==> config.mk <==
export PLATFORM = ihp-sg13g2
export DESIGN_NAME = stopwatch_timer
export DESIGN_NICKNAME = d
export VERILOG_FILES = /design/src/rtl/stopwatch_timer.sv
export SDC_FILE = /design/constraint.sdc
export NUM_CORES = 1
export LEC_CHECK = 0
export ABC_CLOCK_PERIOD_IN_PS = 4100
export BUFFER_PORTS_ARGS = -buffer_cell sg13g2_buf_2
export CELL_PAD_IN_SITES_DETAIL_PLACEMENT = 0
export CELL_PAD_IN_SITES_GLOBAL_PLACEMENT = 1
export CORE_MARGIN = 22
export CORE_UTILIZATION = 47
export DETAILED_ROUTE_END_ITERATION = 12
export PLACE_DENSITY = 0.89
export SLEW_MARGIN = 20
export SYNTH_ARGS = -nofsm -noshare
export SYNTH_HDL_FRONTEND = slang
export SYNTH_SLANG_ARGS = --single-unit
export TNS_END_PERCENT = 30
==> constraint.sdc <==
create_clock -name clk_100mhz -period 4.1 [get_ports clk_100mhz]
set_input_delay 0.82 -clock clk_100mhz [delete_from_list [all_inputs] [get_ports clk_100mhz]]
set_output_delay 0.82 -clock clk_100mhz [all_outputs]
set_load 0.02 [all_outputs]
==> src/rtl/stopwatch_timer.sv <==
// stopwatch_timer
// mm:ss time-keeping block. It runs as an up-counting stopwatch or as a
// down-counting timer with an expiry alarm, and it has an adjust mode that
// steps the selected field up or down.
//
// Optional feature: define STOPWATCH_LAP_EN to enable the lap-hold display
// and clear-on-lap behaviour. In the default build btn_lap is ignored and
// lap_hold is tied low.
//
// Parameters:
//   MIN_MAX    highest minute value (1..99). Minutes wrap to 00 after it.
//   RESET_RUN  state after reset: 1 = RUNNING, 0 = PAUSED.
//
// Ports:
//   clk_100mhz      system clock
//   rst             synchronous, active-high reset
//   tick_count      1 Hz counting enable (1-cycle pulse)
//   tick_adj        2 Hz adjust enable (1-cycle pulse)
//   btn_pause       debounced pause button level
//   btn_lap         debounced lap/clear button level
//   sw_sel          adjust field select (1 = seconds, 0 = minutes)
//   sw_adj          adjust mode switch
//   sw_down         count down / adjust decrement
//   bcd_*           displayed digits, mm:ss in BCD
//   is_adj          high in either adjust state
//   is_sel_sec      mirrors sw_sel
//   is_running      high in RUNNING or ADJ_RUNNING
//   alarm           high only in EXPIRED
//   lap_hold        display is frozen on the lap value
module stopwatch_timer #(
   parameter int MIN_MAX   = 59,
   parameter bit RESET_RUN = 1'b1
) (
   input  logic       clk_100mhz,
   input  logic       rst,
   input  logic       tick_count,
   input  logic       tick_adj,
   input  logic       btn_pause,
   input  logic       btn_lap,
   input  logic       sw_sel,
   input  logic       sw_adj,
   input  logic       sw_down,
   output logic [3:0] bcd_min_tens,
   output logic [3:0] bcd_min_ones,
   output logic [3:0] bcd_sec_tens,
   output logic [3:0] bcd_sec_ones,
   output logic       is_adj,
   output logic       is_sel_sec,
   output logic       is_running,
   output logic       alarm,
   output logic       lap_hold
);

   typedef enum logic [2:0] {
      PAUSED,
      RUNNING,
      ADJ_PAUSED,
      ADJ_RUNNING,
      EXPIRED
   } state_t;

   localparam logic [3:0] MAX_TENS    = 4'(MIN_MAX / 10);
   localparam logic [3:0] MAX_ONES    = 4'(MIN_MAX % 10);
   localparam logic [7:0] MIN_TOP     = {MAX_TENS, MAX_ONES};
   localparam state_t     RESET_STATE = RESET_RUN ? RUNNING : PAUSED;

   state_t     state_q, state_d;
   logic [7:0] min_q, min_d;
   logic [7:0] sec_q, sec_d;
   logic       pause_q;
   logic       pause_press;
   logic       live_zero, live_one;
   logic       enter_adj;

   // Field steppers, each working on a {tens, ones} BCD byte.
   function automatic logic [7:0] sec_inc(input logic [7:0] v);
      if (v[3:0] != 4'd9)      return {v[7:4], v[3:0] + 4'd1};
      else if (v[7:4] != 4'd5) return {v[7:4] + 4'd1, 4'd0};
      else                     return 8'h00;
   endfunction

   function automatic logic [7:0] sec_dec(input logic [7:0] v);
      if (v[3:0] != 4'd0)      return {v[7:4], v[3:0] - 4'd1};
      else if (v[7:4] != 4'd0) return {v[7:4] - 4'd1, 4'd9};
      else                     return 8'h59;
   endfunction

   function automatic logic [7:0] min_inc(input logic [7:0] v);
      if (v == MIN_TOP)        return 8'h00;
      else if (v[3:0] != 4'd9) return {v[7:4], v[3:0] + 4'd1};
      else                     return {v[7:4] + 4'd1, 4'd0};
   endfunction

   function automatic logic [7:0] min_dec(input logic [7:0] v);
      if (v == 8'h00)          return MIN_TOP;
      else if (v[3:0] != 4'd0) return {v[7:4], v[3:0] - 4'd1};
      else                     return {v[7:4] - 4'd1, 4'd9};
   endfunction

   // The button history samples even during reset, so a button held
   // through reset release is not seen as a fresh press.
   always_ff @(posedge clk_100mhz) begin
      pause_q <= btn_pause;
   end

   assign pause_press = btn_pause & ~pause_q;
   assign live_zero   = (min_q == 8'h00) && (sec_q == 8'h00);
   assign live_one    = (min_q == 8'h00) && (sec_q == 8'h01);

`ifdef STOPWATCH_LAP_EN
   logic        lap_btn_q;
   logic        lap_press;
   logic        lap_hold_q, lap_hold_d;
   logic [15:0] lap_q, lap_d;

   always_ff @(posedge clk_100mhz) begin
      lap_btn_q <= btn_lap;
   end

   assign lap_press = btn_lap & ~lap_btn_q;
`endif

   // Next-state and next-time logic. The lap handling runs after the state
   // transitions so that it sees the pre-tick live time, and entering an
   // adjust state always has the final word on lap_hold.
   always_comb begin
      state_d   = state_q;
      min_d     = min_q;
      sec_d     = sec_q;
      enter_adj = 1'b0;
`ifdef STOPWATCH_LAP_EN
      lap_hold_d = lap_hold_q;
      lap_d      = lap_q;
`endif
      case (state_q)
         PAUSED: begin
            if (pause_press) begin
               state_d = RUNNING;
            end else if (sw_adj) begin
               state_d   = ADJ_PAUSED;
               enter_adj = 1'b1;
            end
         end
         RUNNING: begin
            if (pause_press) begin
               state_d = PAUSED;
            end else if (sw_adj) begin
               state_d   = ADJ_RUNNING;
               enter_adj = 1'b1;
            end else if (tick_count) begin
               if (!sw_down) begin
                  sec_d = sec_inc(sec_q);
                  if (sec_q == 8'h59) min_d = min_inc(min_q);
               end else if (live_zero) begin
                  state_d = EXPIRED;
               end else begin
                  sec_d = sec_dec(sec_q);
                  if (sec_q == 8'h00) min_d = min_dec(min_q);
                  if (live_one) state_d = EXPIRED;
               end
            end
         end
         ADJ_PAUSED, ADJ_RUNNING: begin
            if (!sw_adj) begin
               state_d = (state_q == ADJ_PAUSED) ? PAUSED : RUNNING;
            end else if (tick_adj) begin
               if (sw_sel) sec_d = sw_down ? sec_dec(sec_q) : sec_inc(sec_q);
               else        min_d = sw_down ? min_dec(min_q) : min_inc(min_q);
            end
         end
         EXPIRED: begin
            if (pause_press) begin
               state_d = PAUSED;
            end else if (sw_adj) begin
               state_d   = ADJ_PAUSED;
               enter_adj = 1'b1;
            end
         end
         default: state_d = RESET_STATE;
      endcase
`ifdef STOPWATCH_LAP_EN
      if (lap_press) begin
         if (lap_hold_q) begin
            lap_hold_d = 1'b0;
         end else if (state_q == RUNNING) begin
            lap_d      = {min_q, sec_q};
            lap_hold_d = 1'b1;
         end else if (state_q == PAUSED) begin
            min_d = 8'h00;
            sec_d = 8'h00;
         end
      end
      if (enter_adj) lap_hold_d = 1'b0;
`endif
   end

   // State, time and lap registers.
   always_ff @(posedge clk_100mhz) begin
      if (rst) begin
         state_q <= RESET_STATE;
         min_q   <= 8'h00;
         sec_q   <= 8'h00;
`ifdef STOPWATCH_LAP_EN
         lap_hold_q <= 1'b0;
         lap_q      <= 16'h0000;
`endif
      end else begin
         state_q <= state_d;
         min_q   <= min_d;
         sec_q   <= sec_d;
`ifdef STOPWATCH_LAP_EN
         lap_hold_q <= lap_hold_d;
         lap_q      <= lap_d;
`endif
      end
   end

`ifdef STOPWATCH_LAP_EN
   assign lap_hold = lap_hold_q;
   assign {bcd_min_tens, bcd_min_ones, bcd_sec_tens, bcd_sec_ones} =
      lap_hold_q ? lap_q : {min_q, sec_q};
`else
   logic unused_lap;
   assign unused_lap = btn_lap ^ enter_adj;
   assign lap_hold   = 1'b0;
   assign {bcd_min_tens, bcd_min_ones, bcd_sec_tens, bcd_sec_ones} = {min_q, sec_q};
`endif

   assign is_adj     = (state_q == ADJ_PAUSED) || (state_q == ADJ_RUNNING);
   assign is_sel_sec = sw_sel;
   assign is_running = (state_q == RUNNING) || (state_q == ADJ_RUNNING);
   assign alarm      = (state_q == EXPIRED);

endmodule

==> impl_metrics.json, run 1 <==
{
  "outcome": "complete, no violations",
  "syn_area_per_cell_um2": 13.0,
  "arrival_ns": 2.23,
  "cts_setup_buffers": 0,
  "drv_fanout": 0,
  "dr.pass1.iters": 4,
  "wl_per_cell_um": 20.8,
  "taps": 0,
  "wirelength_mm": 5.72,
  "critPathTopFamily": "compound AO/OA/AOI/OAI gates",
  "postCtsHoldBufs": 0,
  "dr.first_iter.drc_count": 67,
  "vias": 1609,
  "ctsResizeCount": 0,
  "min_period_ns": 2.17,
  "die_h_um": 123,
  "crit_required_ns": 4.17,
  "yosysTopAreaCell": "dfrbpq_1",
  "yosys.area.top_type_share_pct": 33.8,
  "tritoncts": "built",
  "clk_latency_ns": 0.19,
  "worstSetupPathType": "in2reg",
  "ys_seq_area_share_pct": 33.8,
  "hold_path.class": "reg2reg",
  "clock_sinks": 20,
  "gr-total-overflow": 0,
  "dpl.hpwl_mm": 4.51,
  "cts_buffers": 5,
  "die_area_um2": 15000,
  "maxSlewViolCount": 0,
  "final_area_um2": 3330,
  "grt_max_degree": 9,
  "areaGrowthSynthToFinish_pct": 15.1,
  "peakVddDrop_v": 0.00127,
  "timing.final.crit_share_pct": 52.9,
  "finish.utilization_pct": 56.4,
  "drive_gt1_share_pct": 12.4,
  "crit_chain": "buf_2 -> nor2b_1 -> or4_1 -> a221oi_1 -> o21ai_1 -> or4_1 -> a21oi_1",
  "ys_types": 31,
  "cts_root_buf": "buf_4",
  "nNetsFinal": 286,
  "h-tree-depth": 2,
  "synthCells": 223,
  "layout_common_cells": "a21oi_1 (27), buf_2 (27), nor2_1 (22)",
  "cp_num_buf_inv": 1,
  "core-area_um2": 5910,
  "hold_viol": 0,
  "start_kind": "input pin",
  "fin_skew_ns": 0.00370,
  "tns_ns": 0,
  "antenna_found_initial": 0,
  "synth_area_leaders": "dfrbpq_1 (34%), a21oi_1 (8.5%), nor2_1 (5.5%)",
  "cts.clk_slew.worst_paths_ns": 0.04,
  "synth_seq_cells": 20,
  "fmax_mhz": 461,
  "gp_congestion": 0.520,
  "io_pins": 30,
  "diodes": 0,
  "tightest_slew_ns": 0.413,
  "clk_path_buf_depth": 2,
  "grt_pass1_vias": 1599,
  "drc": 0,
  "start_util_pct": 49.0,
  "grt_usage_pct": 5.31,
  "grt_setup_unrepaired": "no",
  "port_buffers": 27,
  "synth.cell_area_um2": 2900,
  "place_area_um2": 3260,
  "die_x_um": 123,
  "fp-row-count": 20,
  "nFillCells": 358,
  "crit_fanout": 7,
  "hold-worst-slack_ns": 0.313,
  "maxCapViolations": 0,
  "power_density_nw_per_um2": 138,
  "yosys_warnings": 1,
  "antenna_left": 0,
  "crit_top_cell": "or4_1",
  "setup_viol": 0,
  "viasPerCell": 5.85,
  "slew_headroom_pct": 83.5,
  "slowest_stage": "a221oi_1",
  "end_kind": "flip-flop",
  "p_leak_nw": 171,
  "max_stage_delay_ns": 0.37,
  "grt_pass1_wl_mm": 9.40
}
==> worst paths after layout <==
check	endpoint	depth (start not counted)	slack, ns	from
setup / recovery	sec_q[5]	7	1.93	btn_pause
hold reg to reg	sec_q[3]	2	0.31	sec_q[3]
hold / removal	sec_q[3]	2	0.31	sec_q[3]
setup reg to reg	min_q[7]	7	2.30	sec_q[3]
==> Yosys cell counts, drive strengths merged <==
| cell type | n |
|---|---|
| o21ai | 17 |
| and2 | 9 |
| tiehi | 1 |
| a21o | 1 |
| xnor2 | 2 |
| mux2 | 1 |
| or4 | 10 |
| or2 | 5 |
| nor2b | 11 |
| nand2b | 11 |
| nor2 | 22 |
| a21oi | 28 |
| dfrbpq | 20 |
| nor4 | 5 |
| a22oi | 7 |
| and4 | 2 |
| nand3b | 2 |
| a221oi | 3 |
| nand3 | 8 |
| tielo | 1 |
| nor3 | 12 |
| and3 | 3 |
| buf | 16 |
| nand2 | 11 |
| inv | 10 |
| xor2 | 5 |
==> routing by layer <==
metal	part of all wire, %	routed length (um)	vias up	global-route usage, %
Metal1	-	-	875	-
Metal2	52	2970	705	13.5
Metal3	46	2630	29	8.35
Metal4	2.1	123	0	0.0615
Metal5	0	0	-	0
==> logic make-up (layout without fill, tap and decap cells) <==
family	Yosys count	after routing	share of synthesized area, %
simple gates	111	111	35.9
flops	20	20	33.8
mux	1	1	0.626
xor+xnor	7	7	3.51
buf+inv	26	59	6.76
compound gates	56	56	18.8
other cells	2	21	0.501
==> metrics by stage <==
step,power (mW),instances,setup slack [ns]
5_1_grt,0.484,275,1.80
2_1_floorplan,0.351,242,2.08
4_1_cts,0.463,275,1.93
3_3_place_gp,0.374,270,1.75
6_report,0.461,275,1.93
3_5_place_dp,0.374,270,1.73
==> cell type report <==
cell class	instances	area, um2	share of cell area, %
repair buffers	44	368	11.0
multi-input cells	175	1710	51.2
flip-flops and latches	20	980	29.4
inverters	10	54.4	1.63
tie cells	21	152	4.57
clock buffers	5	72.6	2.18
==> worst register-to-register path, stage by stage (launching register included) <==
cell	delay, ns
dfrbpq_1	0.20
buf_1	0.14
nand2_1	0.14
or4_1	0.23
a221oi_1	0.34
nand3_1	0.31
or4_1	0.27
a21oi_2	0.06
==> power by group <==
group / switching (mW) / internal (mW)
Combinational: 0.0546 / 0.0365
Sequential: 0.00667 / 0.274
Clock: 0.0437 / 0.0449
Total: 0.105 / 0.356
==> registers in the layout, indices dropped and copies added (netlist names) <==
name and count:
sec_q 8, min_q 8, state_q 3, pause_q 1
No activity file was read; power rests on OpenSTA's default activity.
==> inputs of run 2 (changes only) <==
--- a/config.mk
+++ b/config.mk
@@ -5,14 +5,15 @@
 export SDC_FILE = /design/constraint.sdc
 export NUM_CORES = 1
 export LEC_CHECK = 0
-export ABC_CLOCK_PERIOD_IN_PS = 4100
+export ABC_AREA = 1
+export ABC_CLOCK_PERIOD_IN_PS = 1850
 export BUFFER_PORTS_ARGS = -buffer_cell sg13g2_buf_2
 export CELL_PAD_IN_SITES_DETAIL_PLACEMENT = 0
 export CELL_PAD_IN_SITES_GLOBAL_PLACEMENT = 1
 export CORE_MARGIN = 22
-export CORE_UTILIZATION = 47
+export CORE_UTILIZATION = 38
 export DETAILED_ROUTE_END_ITERATION = 12
-export PLACE_DENSITY = 0.89
+export PLACE_DENSITY = 0.79
 export SLEW_MARGIN = 20
 export SYNTH_ARGS = -nofsm -noshare
 export SYNTH_HDL_FRONTEND = slang
==> constraint.sdc (replaced) <==
create_clock -name clk_100mhz -period 1.85 [get_ports clk_100mhz]
set_input_delay 0.37 -clock clk_100mhz [delete_from_list [all_inputs] [get_ports clk_100mhz]]
set_output_delay 0.37 -clock clk_100mhz [all_outputs]
set_load 0.02 [all_outputs]
==> run 2 against run 1 <==
Sequential power rose by 130%. First-iteration DRC count decreased by 10%. Cell count rose by 9.8%. Worst setup slack got worse by 1.5 ns. Via count decreased by 2.7%. Critical path depth rose by 4. Synthesized area down 1.7%. Highest routed layer unchanged.
==> impl_metrics.json, run 2 <==
{
  "outcome": "complete, no violations",
  "nFillCells": 494,
  "tns_ns": 0,
  "clk_latency_ns": 0.19,
  "antenna_found_initial": 0,
  "crit_chain": "inv_1 -> nand3_1 -> nor2_2 -> nor2_1 -> nor2b_2 -> nand2_1 -> nor2_2 -> buf_1 -> nand2_2 -> nand2_1 -> nor2b_1",
  "wirelength_mm": 5.42,
  "syn_area_per_cell_um2": 11.3,
  "multiInputGateArea_um2": 1630,
  "r2r-start": "sec_q[0]",
  "die_area_um2": 17100,
  "area.sequential_um2": 980,
  "layout_common_cells": "nand2_1 (64), inv_1 (30), nor2_1 (28)",
  "startpoint": "sec_q[0]",
  "yosys.area.top_type_share_pct": 34.4,
  "dpl.hpwl_mm": 4.49,
  "grt_max_degree": 9,
  "fp-row-count": 22,
  "yosysTopAreaCell": "dfrbpq_1",
  "tritoncts": "built",
  "synth_area_leaders": "dfrbpq_1 (34%), nand2_1 (16%), nor2_1 (7.1%)",
  "io_pins": 30,
  "synthFlopType": "dfrbpq_1",
  "synth_seq_cells": 20,
  "die_h_um": 131,
  "synth.cell_area_um2": 2850,
  "final_common_cell": "nand2_1",
  "die_x_um": 131,
  "holdCritStartpoint": "btn_pause",
  "yosysMostFrequentCell": "nand2_1",
  "ctsResizeCount": 0,
  "grt_pass1_wl_mm": 9.01,
  "core-area_um2": 7190,
  "maxCapViolations": 0,
  "end_kind": "flip-flop",
  "start_util_pct": 39.6,
  "ys_types": 23,
  "nNetsFinal": 313,
  "largest_registers": "min_q x8, sec_q x8, state_q x3",
  "crit_fanout": 7,
  "arrival_ns": 1.49,
  "ff2ff_setup_slack_ns": 0.43,
  "cts_root_buf": "buf_4",
  "diodes": 0,
  "slowest_stage": "dfrbpq_1",
  "hold_viol": 0,
  "fmax_mhz": 703,
  "power_density_nw_per_um2": 347,
  "ys_seq_area_share_pct": 34.4,
  "grt_usage_pct": 4.54,
  "taps": 0,
  "final_area_um2": 3300,
  "gp_congestion": 0.483,
  "dr.first_iter.drc_count": 60,
  "timing.final.crit_share_pct": 76.9,
  "hold_path.class": "in2reg",
  "setup_viol": 0,
  "cts_setup_buffers": 0,
  "port_buffers": 27,
  "drv_fanout": 0,
  "h-tree-depth": 2,
  "maxSlewViolCount": 0,
  "start_kind": "flip-flop",
  "postCtsHoldBufs": 0,
  "peakVddDrop_v": 0.00266,
  "worst_r2r_path_depth": 11,
  "gr-total-overflow": 0,
  "fin_skew_ns": 0.00739,
  "clk_path_buf_depth": 2,
  "r2r_end": "min_q[6]",
  "cts_buffers": 5,
  "dr.pass1.iters": 4,
  "drc": 0,
  "min_period_ns": 1.42,
  "cts.clk_slew.worst_paths_ns": 0.05,
  "p_leak_nw": 246,
  "viasPerCell": 5.19,
  "slew_headroom_pct": 89.1,
  "place_area_um2": 3230,
  "clock_sinks": 20,
  "drive_gt1_share_pct": 14.2,
  "synth_commonest_cells": "nand2_1 (64), inv_1 (30), nor2_1 (28)",
  "antenna_left": 0,
  "grt_setup_unrepaired": "no",
  "wl_per_cell_um": 18.0,
  "critPathCapture": "min_q[6]",
  "crit_required_ns": 1.91,
  "synthCells": 251,
  "yosys_warnings": 1,
  "tightest_slew_ns": 0.274,
  "vias": 1566,
  "areaGrowthSynthToFinish_pct": 16.0,
  "max_stage_delay_ns": 0.22,
  "grt_pass1_vias": 1581,
  "worstSetupPathType": "reg2reg"
}
## run 2: layout make-up
cell class                      instances  area share, %
Inverter                               33           5.60
Timing Repair Buffer                   32           8.51
Tie cell                               21           4.61
Sequential cell                        20           29.7
Multi-Input combinational cell        191           49.4
Clock buffer                            5           2.20
## run 2: through the flow
stage / instances / power, mW / hold WS, ns / utilization [%] / worst slack (ns)
after floorplan: 270 / 0.878 / 0.361 / - / 0.673
after global placement: 297 / 0.960 / 0.333 / 45.0 / 0.379
after detailed placement: 297 / 0.961 / 0.328 / 45.0 / 0.373
after CTS: 302 / 1.16 / 0.280 / 46.0 / 0.406
after global routing: 302 / 1.22 / 0.278 / 46.0 / 0.252
final: 302 / 1.15 / 0.294 / 46.0 / 0.427
## run 2: logic make-up (layout without fill, tap and decap cells)
kind of cell | after synthesis | after routing | share of synthesized area (%)
DFF | 20 | 20 | 34.4
xor gates and xnor gates | 5 | 5 | 2.55
and+or+nand+nor | 148 | 148 | 42.4
buffers and inverters | 38 | 70 | 7.77
other | 2 | 21 | 0.510
AOI/OAI and AO/OA | 38 | 38 | 12.4
## run 2: worst min path at each step
stage	end	depth (start not counted)	slack (ns)
floorplan	sec_q[3]	2	0.36
global placement	sec_q[3]	2	0.33
detailed placement	sec_q[3]	2	0.33
CTS	pause_q	1	0.28
global route	pause_q	1	0.28
finish	pause_q	1	0.29
## run 2: where the power goes
group	internal (mW)	switching, mW
Combinational	0.109	0.187
Clock	0.0994	0.0965
Sequential	0.629	0.0266
## run 2: worst max-delay path: cells and delay by family (launching register included)
family                 cells  cell delay (ns)
and+or+nand+nor            9             0.82
DFF                        1             0.22
buffers and inverters      2             0.25
## run 2: routing by layer
metal / share of wire, % / up-vias / global-route usage (%) / routed length [um]
Metal1: - / 903 / - / -
Metal2: 56 / 638 / 11.6 / 3040
Metal3: 42 / 25 / 7.09 / 2290
Metal4: 1.5 / 0 / 0 / 84
Metal5: 0 / - / 0 / 0
==> inputs of run 3 (changes only) <==
--- a/config.mk
+++ b/config.mk
@@ -5,15 +5,15 @@
 export SDC_FILE = /design/constraint.sdc
 export NUM_CORES = 1
 export LEC_CHECK = 0
-export ABC_AREA = 1
-export ABC_CLOCK_PERIOD_IN_PS = 1850
+export ABC_AREA = 0
+export ABC_CLOCK_PERIOD_IN_PS = 1500
 export BUFFER_PORTS_ARGS = -buffer_cell sg13g2_buf_2
 export CELL_PAD_IN_SITES_DETAIL_PLACEMENT = 0
 export CELL_PAD_IN_SITES_GLOBAL_PLACEMENT = 1
 export CORE_MARGIN = 22
-export CORE_UTILIZATION = 38
+export CORE_UTILIZATION = 44
 export DETAILED_ROUTE_END_ITERATION = 12
-export PLACE_DENSITY = 0.79
+export PLACE_DENSITY = 0.84
 export SLEW_MARGIN = 20
 export SYNTH_ARGS = -nofsm -noshare
 export SYNTH_HDL_FRONTEND = slang
==> constraint.sdc (replaced) <==
create_clock -name clk_100mhz -period 1.5 [get_ports clk_100mhz]
set_input_delay 0.3 -clock clk_100mhz [delete_from_list [all_inputs] [get_ports clk_100mhz]]
set_output_delay 0.3 -clock clk_100mhz [all_outputs]
set_load 0.02 [all_outputs]
==> run 3 against run 2 <==
Global-route usage rose by 1.1 points. Critical path depth fell by 4. Clock skew rose by 0.00061 ns. Register-to-register slack got worse by 0.33 ns. Worst setup slack got worse by 0.33 ns. Utilization rose by 9.4 points. Sequential power rose by 17%. Clock power rose by 36%. Count of clock-buffer cells in the layout rose by 2. Cell area rose by 7.4%.
==> impl_metrics.json, run 3 (synthesis results as in run 1) <==
{
  "outcome": "complete, no violations",
  "final_common_cell": "buf_1",
  "layout_common_cells": "buf_1 (44), a21oi_1 (27), buf_2 (27)",
  "port_buffers": 27,
  "largest_registers": "min_q x8, sec_q x8, state_q x3",
  "arrival_ns": 1.48,
  "cts_root_buf": "buf_4",
  "setup_viol": 0,
  "ff2ff_setup_slack_ns": 0.09,
  "final_area_um2": 3550,
  "area.sequential_um2": 987,
  "drive_gt1_share_pct": 13.2,
  "grt_setup_unrepaired": "no",
  "slowest_stage": "or4_1",
  "worstSetupPathType": "reg2reg",
  "r2r_end": "min_q[4]",
  "power_density_nw_per_um2": 368,
  "io_pins": 30,
  "die_x_um": 125,
  "nNetsFinal": 311,
  "die_area_um2": 15700,
  "fin_skew_ns": 0.00800,
  "wirelength_metal2_mm": 3.02,
  "wl_per_cell_um": 19.8,
  "grt_max_degree": 9,
  "crit_chain": "or4_1 -> or4_1 -> a221oi_1 -> nand3_1 -> buf_1 -> xnor2_1 -> and2_1",
  "dr.pass1.iters": 4,
  "end_kind": "flip-flop",
  "clock_sinks": 20,
  "antenna_left": 0,
  "start_util_pct": 45.3,
  "postCtsHoldBufs": 0,
  "cts.clk_slew.worst_paths_ns": 0.05,
  "whs_endpoint": "pause_q",
  "nFillCells": 395,
  "core-area_um2": 6400,
  "grt_usage_pct": 5.66,
  "die_h_um": 125,
  "peakVddDrop_v": 0.00364,
  "areaGrowthSynthToFinish_pct": 22.4,
  "diodes": 0,
  "worst_r2r_path_depth": 7,
  "drv_fanout": 0,
  "maxSlewViolCount": 0,
  "p_leak_nw": 189,
  "start_kind": "flip-flop",
  "taps": 0,
  "dp_cells": 294,
  "timing.final.crit_share_pct": 93.8,
  "fmax_mhz": 711,
  "cts_buffers": 5,
  "holdCritStartpoint": "btn_pause",
  "crit_required_ns": 1.58,
  "gp_congestion": 0.533,
  "viasPerCell": 5.67,
  "gr-total-overflow": 0,
  "slew_headroom_pct": 91.1,
  "dr.first_iter.drc_count": 83,
  "vias": 1713,
  "grt_pass1_vias": 1820,
  "tightest_slew_ns": 0.224,
  "maxCapViolations": 0,
  "stdcell_count": 302,
  "multiInputGateArea_um2": 1720,
  "dpl.hpwl_mm": 4.81,
  "clk_latency_ns": 0.19,
  "crit_fanout": 3,
  "hold_depth": 1,
  "r2r-start": "sec_q[1]",
  "antenna_found_initial": 0,
  "drc": 0,
  "grt_pass1_wl_mm": 10.3,
  "h-tree-depth": 2,
  "hold_viol": 0,
  "wl_metal3_mm": 2.87,
  "min_period_ns": 1.41,
  "max_stage_delay_ns": 0.24,
  "fp-row-count": 21,
  "wirelength_mm": 5.98,
  "hold_path.class": "in2reg",
  "wl_metal4_um": 87,
  "crit_top_cell": "or4_1",
  "place_area_um2": 3450,
  "clk_path_buf_depth": 2,
  "tritoncts": "built"
}
## run 3: cell type report
| cell class | instances | share of cell area, % |
|---|---|---|
| flip-flops and latches | 20 | 27.8 |
| repair buffers | 69 | 15.5 |
| tie cells | 21 | 4.30 |
| clock buffers | 7 | 2.46 |
| multi-input cells | 175 | 48.4 |
| inverters | 10 | 1.53 |
## run 3: what timing repair did
action,CTS,global route
endpoints found under the setup margin,0,5
setup buffers,0,1
resized for setup,0,1
## run 3: critical path: cells and delay by family, from the launching register on
kind / cells / cell delay [ns]
AO/OA/AOI/OAI: 1 / 0.22
XOR/XNOR: 1 / 0.10
buffers and inverters: 1 / 0.11
flip-flops: 1 / 0.19
AND/OR/NAND/NOR: 4 / 0.68
## run 3: worst max-delay path by stage
stage	endpoint	slack [ns]	from
final	min_q[4]	0.09	sec_q[1]
after global routing	min_q[6]	0.0006	sec_q[5]
after CTS	min_q[6]	0.05	sec_q[1]
after detailed placement	sec_q[1]	0.06	btn_pause
after global placement	sec_q[1]	0.04	sw_down
after floorplan	sec_q[7]	-0.009	btn_pause
## run 3: through the flow
| stage | setup slack, ns | hold slack (ns) | util, % | setup TNS, ns | power [mW] |
|---|---|---|---|---|---|
| after floorplan | -0.00900 | 0.317 | - | -0.0236 | 0.960 |
| after global placement | 0.0443 | 0.330 | 53.9 | 0 | 1.04 |
| after detailed placement | 0.0580 | 0.328 | 53.9 | 0 | 1.05 |
| after CTS | 0.0523 | 0.198 | 55.2 | 0 | 1.31 |
| after global routing | 0.000641 | 0.187 | 55.4 | 0 | 1.37 |
| final | 0.0933 | 0.204 | 55.4 | 0 | 1.31 |
## run 3: power by group
group	switching, mW	internal (mW)
clock network	0.129	0.138
registers	0.0140	0.751
logic	0.161	0.114
total	0.304	1.00
## run 3: routing by layer
| metal | vias to the layer above | global-route usage [%] | share of wire (%) |
|---|---|---|---|
| Metal1 | 938 | - | - |
| Metal3 | 25 | 9.28 | 48 |
| Metal2 | 750 | 13.9 | 51 |
| Metal4 | 0 | 0 | 1.5 |
| Metal5 | - | 0 | 0 |
